`config.mk`:
```
export PLATFORM = ihp-sg13g2
export DESIGN_NAME = setclr_pulse_gen_flat
export DESIGN_NICKNAME = d
export VERILOG_FILES = /design/src/rtl/setclr_pkg.sv /design/src/rtl/setclr_pulse_gen_if.sv /design/src/rtl/setclr_fifo.sv /design/src/rtl/setclr_pulse_gen.sv /design/src/flat_wrapper.sv
export SDC_FILE = /design/constraint.sdc
export NUM_CORES = 1
export LEC_CHECK = 0
export ABC_AREA = 1
export BUFFER_PORTS_ARGS = -buffer_cell sg13g2_buf_2
export CAP_MARGIN = 25
export CORE_MARGIN = 20
export CORE_UTILIZATION = 61
export CTS_CLUSTER_DIAMETER = 200
export CTS_CLUSTER_SIZE = 7
export DETAILED_ROUTE_END_ITERATION = 16
export GPL_TIMING_DRIVEN = 0
export PLACE_DENSITY = 0.95
export SYNTH_ARGS = -nofsm -noshare
export SYNTH_HDL_FRONTEND = slang
export SYNTH_SLANG_ARGS = --single-unit
```
`constraint.sdc`:
```
create_clock -name clk -period 2.4 [get_ports clk]
set_input_delay 0.12 -clock clk [delete_from_list [all_inputs] [get_ports clk]]
set_output_delay 0.12 -clock clk [all_outputs]
set_load 0.03 [all_outputs]
```
`src/rtl/setclr_pkg.sv`:
```
// setclr_pkg: shared FSM encoding, default sizes and helpers for the set/clear pulse generator
package setclr_pkg;
    typedef enum logic [1:0] {ST_IDLE, ST_PULSE, ST_GAP} state_t;
    localparam int DEF_DEPTH = 4;
    localparam int DEF_GAP = 3;
    localparam int GAP_W = 4;
    localparam int SKIP_W = 8;
    function automatic logic [SKIP_W-1:0] sat_inc(input logic [SKIP_W-1:0] v);
        return &v ? v : v + 1'b1;
    endfunction
endpackage

```
`src/rtl/setclr_pulse_gen_if.sv`:
```
// setclr_pulse_gen_if: command handshake and latch-drive signals of the pulse generator
interface setclr_pulse_gen_if;
    import setclr_pkg::*;
    logic cmd_valid;
    logic cmd_level;
    logic cmd_ready;
    logic set_o;
    logic clr_o;
    logic level_o;
    logic busy;
    logic [SKIP_W-1:0] skip_cnt;
    modport master(
        output cmd_valid, cmd_level,
        input cmd_ready, set_o, clr_o, level_o, busy, skip_cnt
    );
    modport slave(
        input cmd_valid, cmd_level,
        output cmd_ready, set_o, clr_o, level_o, busy, skip_cnt
    );
endinterface

```
`src/rtl/setclr_fifo.sv`:
```
// setclr_fifo: 1-bit command FIFO with wrap-bit pointers for full/empty distinction
module setclr_fifo #(
    parameter int DEPTH = setclr_pkg::DEF_DEPTH
) (
    input  logic clk,
    input  logic reset,
    input  logic push,
    input  logic push_data,
    input  logic pop,
    output logic pop_data,
    output logic full,
    output logic empty
);
    localparam int AW = $clog2(DEPTH);
    logic [DEPTH-1:0] mem;
    logic [AW:0] wp, rp;
    assign empty = wp == rp;
    assign full = (wp[AW] != rp[AW]) && (wp[AW-1:0] == rp[AW-1:0]);
    assign pop_data = mem[rp[AW-1:0]];
    // Pointer update; push and pop in the same cycle both advance
    always_ff @(posedge clk or posedge reset) begin
        if (reset) begin
            wp <= '0;
            rp <= '0;
        end else begin
            if (push && !full) wp <= wp + 1'b1;
            if (pop && !empty) rp <= rp + 1'b1;
        end
    end
    // Storage needs no reset: empty pointers hide stale contents
    always_ff @(posedge clk) begin
        if (push && !full) mem[wp[AW-1:0]] <= push_data;
    end
endmodule

```
`src/rtl/setclr_pulse_gen.sv`:
```
// setclr_pulse_gen: turns queued level commands into spaced one-cycle set/clear pulses
module setclr_pulse_gen
    import setclr_pkg::*;
#(
    parameter int DEPTH = DEF_DEPTH,
    parameter int GAP = DEF_GAP
) (
    input logic clk,
    input logic reset,
    setclr_pulse_gen_if.slave bus
);
    state_t state, state_n;
    logic [GAP_W-1:0] gap_cnt, gap_n;
    logic [SKIP_W-1:0] skip_q, skip_n;
    logic set_q, set_n, clr_q, clr_n, level_q, level_n;
    logic pop, head, full, empty;
    setclr_fifo #(.DEPTH(DEPTH)) u_fifo (
        .clk(clk),
        .reset(reset),
        .push(bus.cmd_valid && !full),
        .push_data(bus.cmd_level),
        .pop(pop),
        .pop_data(head),
        .full(full),
        .empty(empty)
    );
    assign bus.cmd_ready = !full;
    assign bus.set_o = set_q;
    assign bus.clr_o = clr_q;
    assign bus.level_o = level_q;
    assign bus.skip_cnt = skip_q;
    assign bus.busy = !empty || state != ST_IDLE;
    // Next state: pop only in IDLE; redundant heads are dropped and counted, the rest pulse
    always_comb begin
        state_n = state;
        gap_n = gap_cnt;
        set_n = 1'b0;
        clr_n = 1'b0;
        level_n = level_q;
        skip_n = skip_q;
        pop = 1'b0;
        case (state)
            ST_IDLE: begin
                gap_n = '0;
                if (!empty) begin
                    pop = 1'b1;
                    if (head != level_q) begin
                        state_n = ST_PULSE;
                        set_n = head;
                        clr_n = !head;
                        level_n = head;
                    end else begin
                        skip_n = sat_inc(skip_q);
                    end
                end
            end
            ST_PULSE: begin
                state_n = ST_GAP;
                gap_n = GAP_W'(GAP);
            end
            ST_GAP: begin
                gap_n = gap_cnt - 1'b1;
                state_n = gap_cnt <= GAP_W'(2) ? ST_IDLE : ST_GAP;
            end
            default: state_n = ST_IDLE;
        endcase
    end
    // State register; reset discards everything and drops the outputs at once
    always_ff @(posedge clk or posedge reset) begin
        if (reset) begin
            state <= ST_IDLE;
            gap_cnt <= '0;
            set_q <= 1'b0;
            clr_q <= 1'b0;
            level_q <= 1'b0;
            skip_q <= '0;
        end else begin
            state <= state_n;
            gap_cnt <= gap_n;
            set_q <= set_n;
            clr_q <= clr_n;
            level_q <= level_n;
            skip_q <= skip_n;
        end
    end
endmodule

```
`src/flat_wrapper.sv`:
```
// flat-port wrapper written by rule: the top's interface ports become plain ports
module setclr_pulse_gen_flat import setclr_pkg::*;
#(
    parameter int DEPTH = DEF_DEPTH,
    parameter int GAP = DEF_GAP
)
  (clk, reset, bus_cmd_valid, bus_cmd_level, bus_cmd_ready, bus_set_o, bus_clr_o, bus_level_o, bus_busy, bus_skip_cnt);
  setclr_pulse_gen_if bus_i ();
  input logic clk;
  input logic reset;
  input wire logic [$bits(bus_i.cmd_valid)-1:0] bus_cmd_valid;
  input wire logic [$bits(bus_i.cmd_level)-1:0] bus_cmd_level;
  output wire logic [$bits(bus_i.cmd_ready)-1:0] bus_cmd_ready;
  output wire logic [$bits(bus_i.set_o)-1:0] bus_set_o;
  output wire logic [$bits(bus_i.clr_o)-1:0] bus_clr_o;
  output wire logic [$bits(bus_i.level_o)-1:0] bus_level_o;
  output wire logic [$bits(bus_i.busy)-1:0] bus_busy;
  output wire logic [$bits(bus_i.skip_cnt)-1:0] bus_skip_cnt;
  assign bus_i.cmd_valid = bus_cmd_valid;
  assign bus_i.cmd_level = bus_cmd_level;
  assign bus_cmd_ready = bus_i.cmd_ready;
  assign bus_set_o = bus_i.set_o;
  assign bus_clr_o = bus_i.clr_o;
  assign bus_level_o = bus_i.level_o;
  assign bus_busy = bus_i.busy;
  assign bus_skip_cnt = bus_i.skip_cnt;
  setclr_pulse_gen #(.DEPTH(DEPTH), .GAP(GAP)) u_core (.clk(clk), .reset(reset), .bus(bus_i));
endmodule
```
# ---- Word-level counts from Yosys, hierarchy flattened
# Index checks and enable logic that the tools add are counted.
dict set report op_classes {
  bitwise 3
  reduce_logical 16
  magnitude_cmp 4
  mux 18
  addsub 4
  n_eq_ne 8
}
# operator count
set ops {}
lappend ops {{case mux 4 bit (3 select lines)} 1}
lappend ops {{two-way mux 1 bit} 10}
lappend ops {{adder 8 x 1 -> 8 bit, second input constant} 1}
lappend ops {{AND reduction 8 bit} 1}
lappend ops {{adder 3 x 1 -> 3 bit, second input constant} 2}
lappend ops {{< comparator 2 x 3 -> 1 bit, second input constant} 2}
lappend ops {{two-way mux 2 bit} 3}
lappend ops {{case mux 2 bit (3 select lines)} 1}
lappend ops {{logical AND 1 bit} 5}
lappend ops {{bitwise mux 4 bit} 1}
lappend ops {{less-or-equal comparator 4 x 2 -> 1 bit, second input constant} 1}
lappend ops {{AND reduction 4 bit} 1}
lappend ops {{subtractor 4 x 1 -> 4 bit, second input constant} 1}
lappend ops {{== test 3 bit} 1}
lappend ops {{logical NOT 1 bit} 3}
lappend ops {{inverter 1 bit} 3}
lappend ops {{AND reduction 3 bit} 1}
lappend ops {{nonzero test 3 bit} 1}
lappend ops {{binary-select mux 1 bit (select 2 bit)} 1}
lappend ops {{demux 1 bit (select 2 bit)} 1}
lappend ops {{== test 2 x 1 -> 1 bit, second input constant} 1}
lappend ops {{== test 2 bit} 1}
lappend ops {{== test 2 bit, second input constant} 1}
lappend ops {{greater-or-equal comparator 2 x 1 -> 1 bit, second input constant} 1}
lappend ops {{other kinds (7)} 8}
dict set report totals {
  in_bits 4
  ff_bits 27
  output_inout_bits 13
}

# ---- Depth between registers and ports, before layout
# Gate-level depths: netlist of run 1.
dict set report depth {
  depth_word 6
  ltp_mapped 10
}

# ---- Modules after synthesis
# A second synthesis of run 1 with hierarchy kept.
dict set report hier_totals {
  hier_cells 160
  hier_area_um2 2491.1
}
# mod instances cells_per_inst area_each_um2 seq_area_each_um2
set by_module_without_submodules {}
lappend by_module_without_submodules {setclr_pulse_gen 1 93 1471.5 832.8}
lappend by_module_without_submodules {setclr_fifo 1 67 1019.7 489.9}

# ---- Least setup slack after synthesis of run 1
# Ideal clock, no wire load.
dict set report synth_timing {
  path_type {register to register}
  start {register u_core.skip_q[0], in the netlist u_core.bus.skip_cnt[0]}
  end {register u_core.skip_q[0], in the netlist u_core.bus.skip_cnt[0]}
  path_slack_ns 1.259
  required_ns 2.281
  arrival_ns 1.022
  stages_incl_launch_ff 10
  path_buffers 1
  path_cell_list {dfrbpq_1 -> nand3_1 -> nor2b_2 -> nand2_2 -> nor2b_2 -> nand3_1 -> buf_4 -> nand2_2 -> nand2_1 -> nand2_1}
}
dict set report synth_via {
  elab_chain_len 3
  word_cells_on_any_way 4
  classes_between {add/sub: 1; bitwise: 1; reduce/logical: 2}
}
# element line
set synth_lines {}
lappend synth_lines {{start, declared} setclr_pulse_gen.sv:14} ;# logic [SKIP_W-1:0] skip_q, skip_n;
lappend synth_lines {{start signal, assigned} setclr_pulse_gen.sv:83} ;# skip_q <= skip_n;
lappend synth_lines {{branches (longest 3 deep; another with adder 8 x 1 -> 8 bit)} -}
# Parallel ways; which one is timed is not known.
# A chain may end at the register's enable or synchronous reset.

# ---- Worst setup path in the final report of run 1
dict set report layout_timing {
  start {register u_core.u_fifo.rp[0]}
  end {register u_core.skip_q[0], in the netlist u_core.bus.skip_cnt[0]}
}
dict set report layout_via {
  elab_chain_len 5
  word_cells_on_any_way 7
  classes_between {eq/ne: 2; mux: 2; bitwise: 2; reduce/logical: 1}
}
# element line
set layout_lines {}
lappend layout_lines {{start, declared} setclr_fifo.sv:16} ;# logic [AW:0] wp, rp;
lappend layout_lines {{start signal, assigned} setclr_fifo.sv:27} ;# if (pop && !empty) rp <= rp + 1'b1;
lappend layout_lines {{binary-select mux 1 bit (select 2 bit)} setclr_fifo.sv:19} ;# assign pop_data = mem[rp[AW-1:0]];
lappend layout_lines {{two-way mux 1 bit (not written as such)} setclr_fifo.sv:19}
lappend layout_lines {{inequality test 1 bit} setclr_pulse_gen.sv:47} ;# if (head != level_q) begin
lappend layout_lines {{inverter 1 bit (no source line)} -}
lappend layout_lines {{AND reduction 4 bit (no source line) *} -}
# Every way passes the cells marked *; elsewhere a longest branch is shown, timed or not. The select of a mux whose other input is x is not followed.

==> flow_metrics.py, run 1 <==
metrics = {
    "status": {
        "status": "finished, final reports clean",
    },
    "sta": {
        "fmax_ghz": 0.744,
        "finClkSkew_ns": 0.00536,
        "drv_slew": 0,
        "fin_crit_ns": 1.34,
        "finalHoldViolations": 0,
        "drv_fanout": 0,
        "period_share": 0.560,
        "fin_setup_tns_ns": 0,
        "worstMarginPinSlew_ns": 0.245,
        "rsz0062_at_grt": "no",
        "setup_viol": 0,
        "max-slew-margin-rel": 0.902,
    },
    "synthesis": {
        "yosysWarnings": 1,
        "syn_avg_cell_area_um2": 16.2,
        "syn_inst": 146,
        "yosys_register_bits": 27,
        "seq_area_frac_synth": 0.560,
        "syn_area_um2": 2360,
        "synth_cell_types": 18,
        "ys.flop_type": "dfrbpq_1",
    },
    "routing": {
        "ant_nets": 0,
        "dr.pass1.iters": 4,
        "num_vias": 1004,
        "via_per_inst": 5.74,
        "routed_wl_um": 3750,
        "drc": 0,
        "routedWlPerCell_um": 21.4,
        "initialDrtViolationCount": 69,
    },
    "die": {
        "fp.dieH_um": 102,
        "rows": 15,
        "dieArea_um2": 10500,
        "io_pins": 17,
        "core_area_um2": 3510,
        "die_width_um": 102,
        "well_tap_count": 0,
        "start_util": 0.673,
    },
    "min_path": {
        "whs_path_depth": 3,
        "min_from": "bus_cmd_level",
        "min_to": "u_core.u_fifo.mem[3]",
        "hold_class": "in -> reg",
    },
    "critical_path": {
        "cp_num_cells": 10,
        "max_stage_delay_ns": 0.27,
        "worst_r2r_path_depth": 10,
        "arrival_ns": 1.43,
        "cp.required_ns": 2.49,
        "rrSetupSlack_ns": 1.06,
        "path_delay_family": "simple AND/OR/NAND/NOR gates",
        "timing.rr.end": "u_core.bus.skip_cnt[0]",
        "cpMaxStageDelayCell": "dfrbpq_1",
        "path_cells": "inv_2 -> nand2_1 -> nand3_1 -> nand3_1 -> nand2_1 -> nor2_2 -> buf_1 -> nand2_2 -> nand2_1 -> nand2_1",
        "critPathCaptureType": "register",
        "path_common_cell": "nand2_1",
        "reg2reg_from": "u_core.u_fifo.rp[0]",
        "path_class": "reg -> reg",
        "crit_buf_inv": 2,
        "crit_path_start_kind": "register",
        "critPathMaxFanout": 8,
    },
    "pwr": {
        "combPwrFrac": 0.367,
        "share_seq_of_total_power": 0.560,
        "p_switching_uw": 598,
        "ir_worst_vdd_mv": 7.44,
        "power_density_nw_per_um2": 673,
        "clkPwrFrac": 0.073,
        "leakagePower_uw": 0.0708,
        "power_uw": 1760,
        "internal_power_uw": 1160,
        "swShare": 0.341,
    },
    "finish": {
        "fill_cells": 154,
        "layout_commonest_cell": "nand2_1",
        "area_delta_synth_final_pct": 10.4,
        "final_cell_mix": "nand2_1, dfrbpq_1, buf_2",
        "drive_gt1_frac": 0.171,
        "diodes": 0,
        "multiInputGateArea_um2": 940,
        "regArea_um2": 1320,
        "nets": 180,
    },
    "grt": {
        "grt_pass1_wl_um": 6170,
        "grtUsagemetal3": 0.0667,
        "use_metal2": 0.157,
        "metal4_usage": 0.00138,
        "grt_max_degree": 9,
        "grt_pass1_vias": 1013,
        "antenna_found_initial": 0,
        "grt-ovfl-total": 0,
        "gr-usage-all-layers": 0.0532,
        "grt_busiest_layer": "Metal2",
    },
    "cts": {
        "htree_levels": 2,
        "cts_buffer_depth": 2,
        "clockRootBuffer": "buf_2",
        "cts.clk_slew.worst_paths_ns": 0.07,
        "cts_setup_buffers": 0,
        "cts_resized": 0,
        "clock-sinks": 27,
        "cts_buffers": 5,
        "hold_buffers": 0,
        "cts_tree": "done",
        "clkLatencyLatePin_ns": 0.20,
    },
    "placed_design": {
        "portBuffers": 16,
        "hpwl_um": 3000,
        "gp_congestion": 0.473,
    },
    "job": {
        "maxCapViolCount": 0,
    },
}
==> synthesized netlist by cell type (2+ instances only) <==
cell type | instances | area share
nor2_2 | 2 | 0.0092
inv_1 | 13 | 0.030
nor2b_2 | 2 | 0.011
o21ai_1 | 4 | 0.015
xnor2_1 | 9 | 0.055
nor3_1 | 4 | 0.015
dfrbpq_1 | 27 | 0.56
a21oi_1 | 5 | 0.019
xor2_1 | 5 | 0.031
nor2_1 | 7 | 0.022
nand2_1 | 41 | 0.13
nand3_1 | 17 | 0.065
nand2b_1 | 3 | 0.012
nand2_2 | 3 | 0.014
==> cells by family (layout without fill, tap and decap cells) <==
kind of cell	after synthesis	after routing	synth area share
simple gates	80	80	0.277
buf+inv	15	41	0.0392
other cells	1	4	0.00307
xor+xnor	14	14	0.0860
compound gates	9	9	0.0346
flops	27	27	0.560
==> registers in the layout (all words and copies together) (netlist names) <==
signal and cells:
u_core.bus.skip_cnt 8, u_core.gap_cnt 4, u_core.u_fifo.mem 4, u_core.u_fifo.rp 3
u_core.u_fifo.wp 3, u_core.state 2, u_core.bus.clr_o 1, u_core.bus.level_o 1
u_core.bus.set_o 1
==> layer usage <==
metal,share of wire,vias up,wire [µm]
Metal1,-,537,-
Metal2,0.59,446,2210
Metal3,0.37,21,1390
Metal4,0.039,0,146
Metal5,0,-,0
==> per-stage QoR <==
| stage | utilization | area [µm²] | hold WS, ns | instances | worst slack [ns] |
|---|---|---|---|---|---|
| after floorplan | - | 2380 | 0.229 | 149 | 1.26 |
| after global placement | 0.720 | 2530 | 0.275 | 165 | 1.27 |
| after detailed placement | 0.729 | 2560 | 0.281 | 169 | 1.13 |
| after CTS | 0.743 | 2610 | 0.110 | 175 | 1.08 |
| after global routing | 0.743 | 2610 | 0.107 | 175 | 0.960 |
| final | 0.743 | 2610 | 0.118 | 175 | 1.06 |
==> worst register-to-register path, stage delays in order (launching register included) <==
cell and delay (ns):
dfrbpq_1 0.27, inv_2 0.07, nand2_1 0.04, nand3_1 0.11, nand3_1 0.11, nand2_1 0.10, nor2_2 0.09, buf_1 0.18
nand2_2 0.15, nand2_1 0.07, nand2_1 0.06
==> how the worst max path moves through the flow <==
stage	start	to
after floorplan	u_core.bus.skip_cnt[0]	u_core.bus.skip_cnt[0]
after CTS	u_core.u_fifo.rp[0]	u_core.bus.skip_cnt[0]
final	u_core.u_fifo.rp[0]	u_core.bus.skip_cnt[0]
after detailed placement	u_core.u_fifo.rp[0]	u_core.bus.skip_cnt[0]
after global placement	u_core.u_fifo.wp[1]	u_core.bus.skip_cnt[1]
after global routing	u_core.u_fifo.rp[0]	u_core.bus.skip_cnt[0]
==> cell type report <==
class                           instances  share of cell area
Multi-Input combinational cell        103               0.360
Timing Repair Buffer                   20              0.0668
Buffer                                  1             0.00556
Clock inverter                          1             0.00209
Clock buffer                            5              0.0174
Inverter                               14              0.0299
Tie cell                                4              0.0111
Sequential cell                        27               0.507
==> power by group through the flow <==
stage / Clock, µW / Combinational, µW / Sequential (µW)
global route: 147 / 718 / 998
detailed placement: 0 / 644 / 995
global placement: 0 / 586 / 982
floorplan: 0 / 419 / 1020
finish: 128 / 645 / 983
CTS: 132 / 647 / 982
(Power assumes the default switching activity.)
==> run 2: changes to the inputs <==
--- a/config.mk
+++ b/config.mk
@@ -5,16 +5,16 @@
 export SDC_FILE = /design/constraint.sdc
 export NUM_CORES = 1
 export LEC_CHECK = 0
-export ABC_AREA = 1
+export ABC_AREA = 0
 export BUFFER_PORTS_ARGS = -buffer_cell sg13g2_buf_2
 export CAP_MARGIN = 25
 export CORE_MARGIN = 20
-export CORE_UTILIZATION = 61
+export CORE_UTILIZATION = 56
 export CTS_CLUSTER_DIAMETER = 200
 export CTS_CLUSTER_SIZE = 7
 export DETAILED_ROUTE_END_ITERATION = 16
 export GPL_TIMING_DRIVEN = 0
-export PLACE_DENSITY = 0.95
+export PLACE_DENSITY = 0.9
 export SYNTH_ARGS = -nofsm -noshare
 export SYNTH_HDL_FRONTEND = slang
 export SYNTH_SLANG_ARGS = --single-unit
==> constraint.sdc (replaced) <==
create_clock -name clk -period 1.4 [get_ports clk]
set_input_delay 0.07 -clock clk [delete_from_list [all_inputs] [get_ports clk]]
set_output_delay 0.07 -clock clk [all_outputs]
set_load 0.03 [all_outputs]
==> run 2 against run 1 <==
- sequential power increased by 76%
- sequential cell count unchanged
- design area decreased by 1.7%
- clock power increased by 78%
- via count decreased by 13%
==> flow_metrics.py, run 2 <==
metrics = {
    "finish": {
        "area_delta_synth_final_pct": 12.5,
        "largest_reg_flops": 8,
        "diodes": 0,
        "layout_commonest_cell": "dfrbpq_1",
        "nets": 149,
        "final_cell_mix": "dfrbpq_1, buf_2, xnor2_1",
        "drive_gt1_frac": 0.181,
        "fin_util": 0.669,
        "layout.cells.non_filler": 144,
    },
    "synthesis": {
        "syn_area_um2": 2280,
        "synth.most_common_cell": "dfrbpq_1",
        "yosysTopAreaCellShare": 0.580,
        "yosys.area.top_type": "dfrbpq_1",
        "yosys_register_bits": 27,
        "seq_area_frac_synth": 0.580,
        "syn_avg_cell_area_um2": 20.5,
        "syn_inst": 111,
        "synth_commonest_cells": "dfrbpq_1, xnor2_1, nand4_1, nor3_1",
        "yosys-top-cells-area": "dfrbpq_1, xnor2_1, xor2_1",
        "ys.flop_type": "dfrbpq_1",
        "synth_cell_types": 24,
        "yosysWarnings": 1,
    },
    "sta": {
        "fmax_ghz": 0.747,
        "finalHoldViolations": 0,
        "drv_slew": 0,
        "fin_crit_ns": 1.34,
        "worstMarginPinSlew_ns": 0.223,
        "max-slew-margin-rel": 0.911,
        "drv_fanout": 0,
        "finClkSkew_ns": 0.00878,
        "period_share": 0.956,
        "setup_viol": 0,
        "fin_setup_tns_ns": 0,
    },
    "grt": {
        "grt_max_degree": 9,
        "antenna_found_initial": 0,
        "grt-ovfl-total": 0,
        "grt_pass1_vias": 906,
        "gr-usage-all-layers": 0.0477,
        "grt_pass1_wl_um": 5640,
    },
    "min_path": {
        "hold_class": "in -> reg",
        "whs_path_depth": 2,
        "min_to": "u_core.u_fifo.mem[2]",
        "min_from": "bus_cmd_level",
    },
    "die": {
        "dieArea_um2": 10800,
        "start_util": 0.595,
        "die_width_um": 104,
        "fp.dieH_um": 104,
        "core_area_um2": 3830,
        "well_tap_count": 0,
        "io_pins": 17,
        "rows": 16,
    },
    "cts": {
        "cts_tree": "done",
        "htree_levels": 2,
        "cts_buffer_depth": 2,
        "clock-sinks": 27,
        "hold_buffers": 0,
        "cts.clk_slew.worst_paths_ns": 0.08,
        "clkLatencyLatePin_ns": 0.21,
        "cts_buffers": 5,
        "clockRootBuffer": "buf_2",
    },
    "placed_design": {
        "hpwl_um": 2760,
        "gp_congestion": 0.473,
        "dpl.cell_count": 136,
        "portBuffers": 16,
    },
    "routing": {
        "metal4_length_um": 16,
        "wl_metal3_um": 1240,
        "ant_nets": 0,
        "dr.pass1.iters": 4,
        "num_vias": 875,
        "drc": 0,
        "routed_wl_um": 3590,
        "via_per_inst": 6.08,
        "routedWlPerCell_um": 25.0,
        "wl_metal2_um": 2340,
        "initialDrtViolationCount": 52,
    },
    "job": {
        "maxCapViolCount": 0,
    },
    "critical_path": {
        "path_class": "reg -> reg",
        "worst_r2r_path_depth": 5,
        "crit_path_start_kind": "register",
        "arrival_ns": 1.42,
        "cp.required_ns": 1.48,
        "critPathMaxFanout": 5,
        "timing.rr.end": "u_core.bus.skip_cnt[3]",
        "rrSetupSlack_ns": 0.06,
        "critPathCaptureType": "register",
        "reg2reg_from": "u_core.u_fifo.rp[0]",
    },
    "pwr": {
        "leakagePower_uw": 0.0920,
        "power_density_nw_per_um2": 1230,
        "power_uw": 3140,
        "ir_worst_vdd_mv": 7.40,
    },
    "status": {
        "status": "finished, final reports clean",
    },
}
-- run 2: repair_timing --
| item | in CTS | in global routing |
|---|---|---|
| endpoints found under the setup margin | 0 | 2 |
| gates resized for setup | 0 | 1 |
| setup buffers | 0 | 2 |
-- run 2: worst max-delay path by stage --
stage	from	endpoint	slack, ns	cells after the start
floorplan	u_core.u_fifo.rp[0]	u_core.bus.skip_cnt[6]	0.20	4
global placement	u_core.u_fifo.rp[0]	u_core.bus.skip_cnt[6]	0.08	4
detailed placement	u_core.u_fifo.rp[0]	u_core.bus.skip_cnt[6]	0.03	4
CTS	u_core.u_fifo.rp[0]	u_core.bus.skip_cnt[6]	0.004	4
global route	u_core.u_fifo.rp[0]	u_core.bus.skip_cnt[3]	-0.002	5
finish	u_core.u_fifo.rp[0]	u_core.bus.skip_cnt[3]	0.06	5
-- run 2: final cells by class --
cell class,instances,area (µm²)
flip-flops and latches,27,1320
plain buffers,2,14.5
clock buffers,5,45.4
repair buffers,24,212
tie cells,4,29.0
multi-input cells,74,896
inverters,7,38.1
fillers,187,1270
clock inverters,1,5.44
-- run 2: kinds of logic (layout without fill, tap and decap cells) --
group,after synthesis,in the layout,synth area share
AND/OR/NAND/NOR,44,44,0.187
XOR/XNOR,19,19,0.121
multiplexers,7,7,0.0661
buffers and inverters,9,39,0.0231
AO/OA/AOI/OAI,4,4,0.0191
flip-flops,27,27,0.580
other,1,4,0.00318
-- run 2: worst max-delay path: stages, from the launching register on --
cell,delay (ns)
dfrbpq_1,0.27
mux4_1,0.31
xnor2_1,0.17
buf_4,0.12
nor4_1,0.18
xor2_1,0.16
-- run 2: metrics by stage --
| stage | hold slack, ns | area [µm²] | setup slack (ns) |
|---|---|---|---|
| finish | 0.0624 | 2560 | 0.0612 |
| global route | 0.0445 | 2560 | -0.00209 |
| CTS | 0.0644 | 2540 | 0.00443 |
| detailed placement | 0.280 | 2490 | 0.0276 |
| global placement | 0.276 | 2450 | 0.0809 |
| floorplan | 0.185 | 2300 | 0.202 |
-- run 2: where the power goes --
part | internal [µW] | total (µW) | switching, µW
sequential | 1520 | 1730 | 217
clock | 74.1 | 228 | 154
combinational | 576 | 1180 | 603
total | 2170 | 3140 | 974
-- run 2: metal layers --
metal,vias up,track usage,share of wire
Metal5,-,0,0
Metal4,0,0,0.0045
Metal3,5,0.0578,0.34
Metal2,400,0.145,0.65
Metal1,470,-,-
==> run 3: changes to the inputs <==
--- a/config.mk
+++ b/config.mk
@@ -8,8 +8,9 @@
 export ABC_AREA = 0
 export BUFFER_PORTS_ARGS = -buffer_cell sg13g2_buf_2
 export CAP_MARGIN = 25
-export CORE_MARGIN = 20
-export CORE_UTILIZATION = 56
+export CELL_PAD_IN_SITES_DETAIL_PLACEMENT = 2
+export CELL_PAD_IN_SITES_GLOBAL_PLACEMENT = 2
+export CORE_UTILIZATION = 40
 export CTS_CLUSTER_DIAMETER = 200
 export CTS_CLUSTER_SIZE = 7
 export DETAILED_ROUTE_END_ITERATION = 16
==> constraint.sdc (replaced) <==
create_clock -name clk -period 1.4 [get_ports clk]
set_input_delay 0.14 -clock clk [delete_from_list [all_inputs] [get_ports clk]]
set_output_delay 0.14 -clock clk [all_outputs]
set_load 0.03 [all_outputs]
==> run 3 against run 2 <==
- routed wire length up 11%
- clock power up 31%
- count of clock-buffer cells in the layout unchanged
- critical endpoint is now u_core.bus.skip_cnt[0]
- largest power group unchanged
- final cell count up 0.69%
- power up 4.1%
- worst setup slack better by 0.030 ns
- core utilization down 18 points
- critical path type unchanged
- sequential share of layout area down 0.58 points
==> flow_metrics.py, run 3 (synthesis results as in run 2) <==
metrics = {
    "grt": {
        "grt_pass1_vias": 982,
        "grt_pass1_wl_um": 6630,
        "grt-ovfl-total": 0,
        "antenna_found_initial": 0,
        "grt_max_degree": 9,
        "gr-usage-all-layers": 0.0496,
    },
    "sta": {
        "fin_crit_ns": 1.31,
        "finClkSkew_ns": 0.00310,
        "period_share": 0.935,
        "worstMarginPinSlew_ns": 0.256,
        "drv_fanout": 0,
        "drv_slew": 0,
        "setup_viol": 0,
        "finalHoldViolations": 0,
        "rsz0062_at_grt": "no",
        "max-slew-margin-rel": 0.898,
        "fin_setup_tns_ns": 0,
        "fmax_ghz": 0.764,
    },
    "min_path": {
        "hold_class": "in -> reg",
    },
    "die": {
        "dieArea_um2": 12200,
        "fp.dieH_um": 110,
        "rows": 19,
        "well_tap_count": 0,
        "die_width_um": 110,
        "start_util": 0.424,
        "io_pins": 17,
        "core_area_um2": 5380,
    },
    "finish": {
        "largest_reg_flops": 8,
        "regArea_um2": 1330,
        "layout.cells.non_filler": 145,
        "fill_cells": 332,
        "nets": 150,
        "area_delta_synth_final_pct": 14.3,
        "fin_util": 0.484,
        "layout_commonest_cell": "dfrbpq_1",
        "diodes": 0,
        "multiInputGateArea_um2": 896,
        "drive_gt1_frac": 0.200,
        "final_cell_mix": "dfrbpq_1, buf_2, xnor2_1",
    },
    "placed_design": {
        "gp_congestion": 0.453,
        "portBuffers": 16,
        "dpl.cell_count": 136,
        "hpwl_um": 3130,
    },
    "routing": {
        "routed_wl_um": 4000,
        "routedWlPerCell_um": 27.6,
        "dr.pass1.iters": 4,
        "via_per_inst": 6.23,
        "initialDrtViolationCount": 63,
        "drc": 0,
        "ant_nets": 0,
        "num_vias": 904,
    },
    "pwr": {
        "p_switching_uw": 1020,
        "clkPwrFrac": 0.091,
        "swShare": 0.312,
        "leakagePower_uw": 0.184,
        "internal_power_uw": 2250,
        "ir_worst_vdd_mv": 7.65,
        "power_density_nw_per_um2": 1260,
        "combPwrFrac": 0.373,
        "share_seq_of_total_power": 0.536,
    },
    "critical_path": {
        "path_class": "reg -> reg",
        "max_stage_delay_ns": 0.29,
        "crit_end": "u_core.bus.skip_cnt[0]",
        "crit_path_start_kind": "register",
        "rrSetupSlack_ns": 0.09,
        "critPathLaunch": "u_core.u_fifo.rp[0]",
        "reg2reg_from": "u_core.u_fifo.rp[0]",
        "path_delay_family": "XOR/XNOR gates",
        "critPathCaptureType": "register",
        "cp.required_ns": 1.47,
        "path_cells": "mux4_1 -> xnor2_1 -> buf_4 -> nor4_1 -> xor2_1",
        "cpMaxStageDelayCell": "mux4_1",
        "critPathMaxFanout": 5,
        "worst_r2r_path_depth": 5,
        "arrival_ns": 1.38,
        "cp_num_cells": 5,
        "crit_buf_inv": 1,
        "timing.rr.end": "u_core.bus.skip_cnt[0]",
    },
    "cts": {
        "cts_buffer_depth": 2,
        "cts_tree": "done",
        "htree_levels": 2,
        "clock-sinks": 27,
        "hold_buffers": 0,
        "cts_buffers": 5,
        "clkLatencyLatePin_ns": 0.19,
        "clockRootBuffer": "buf_4",
        "cts.clk_slew.worst_paths_ns": 0.05,
    },
    "job": {
        "maxCapViolCount": 0,
    },
    "status": {
        "status": "finished, final reports clean",
    },
}
==> run 3: changes by cell type in the layout (fill, tap and decap cells not counted) <==
cell	change
dfrbpq_2	+3
buf_2	-5
buf_4	+5
buf_1	+1
dfrbpq_1	-3
==> run 3: metrics by stage <==
step / total power (µW) / worst slack [ns] / area, µm² / hold slack, ns
after floorplan: 2550 / 0.202 / 2300 / 0.255
after global placement: 2800 / 0.0487 / 2450 / 0.279
after detailed placement: 2920 / -0.0120 / 2490 / 0.281
after CTS: 3260 / 0.0300 / 2580 / 0.148
after global routing: 3460 / 0.00120 / 2600 / 0.147
final: 3270 / 0.0917 / 2600 / 0.153
==> run 3: repair_timing <==
item,4_1_cts,5_1_grt
endpoints found under the setup margin,2,6
resized for setup,1,3
setup buffers,1,2
hold endpoints to repair,0,0
pin swaps,1,1
==> run 3: power groups by stage <==
stage                     Combinational [µW]  Clock (µW)  Sequential (µW)
after CTS                               1210         305             1750
final                                   1220         298             1750
after detailed placement                1150           0             1760
after floorplan                          752           0             1790
after global routing                    1330         338             1790
after global placement                  1060           0             1740
==> run 3: area by class of cell <==
type / count / area share
clock buffer: 5 / 0.0279
timing repair buffer: 25 / 0.0843
sequential: 27 / 0.510
multi-input combinational: 74 / 0.344
inverter: 7 / 0.0146
buffer: 2 / 0.00557
clock inverter: 1 / 0.00209
tie: 4 / 0.0111
==> run 3: worst min-delay path by stage <==
| stage | start | to | slack (ns) | cells after the start |
|---|---|---|---|---|
| CTS | bus_cmd_level | u_core.u_fifo.mem[1] | 0.15 | 2 |
| global route | bus_cmd_level | u_core.u_fifo.mem[2] | 0.15 | 2 |
| finish | bus_cmd_level | u_core.u_fifo.mem[1] | 0.15 | 2 |
| detailed placement | u_core.u_fifo.rp[2] | u_core.u_fifo.rp[2] | 0.28 | 1 |
| floorplan | bus_cmd_valid | u_core.u_fifo.wp[0] | 0.25 | 2 |
| global placement | u_core.bus.level_o | u_core.bus.set_o | 0.28 | 1 |
==> run 3: layer usage <==
metal	GRT usage	part of all wire	routed length, µm
Metal5	0	0	0
Metal4	0	0.0035	14
Metal2	0.140	0.62	2480
Metal3	0.0684	0.38	1510
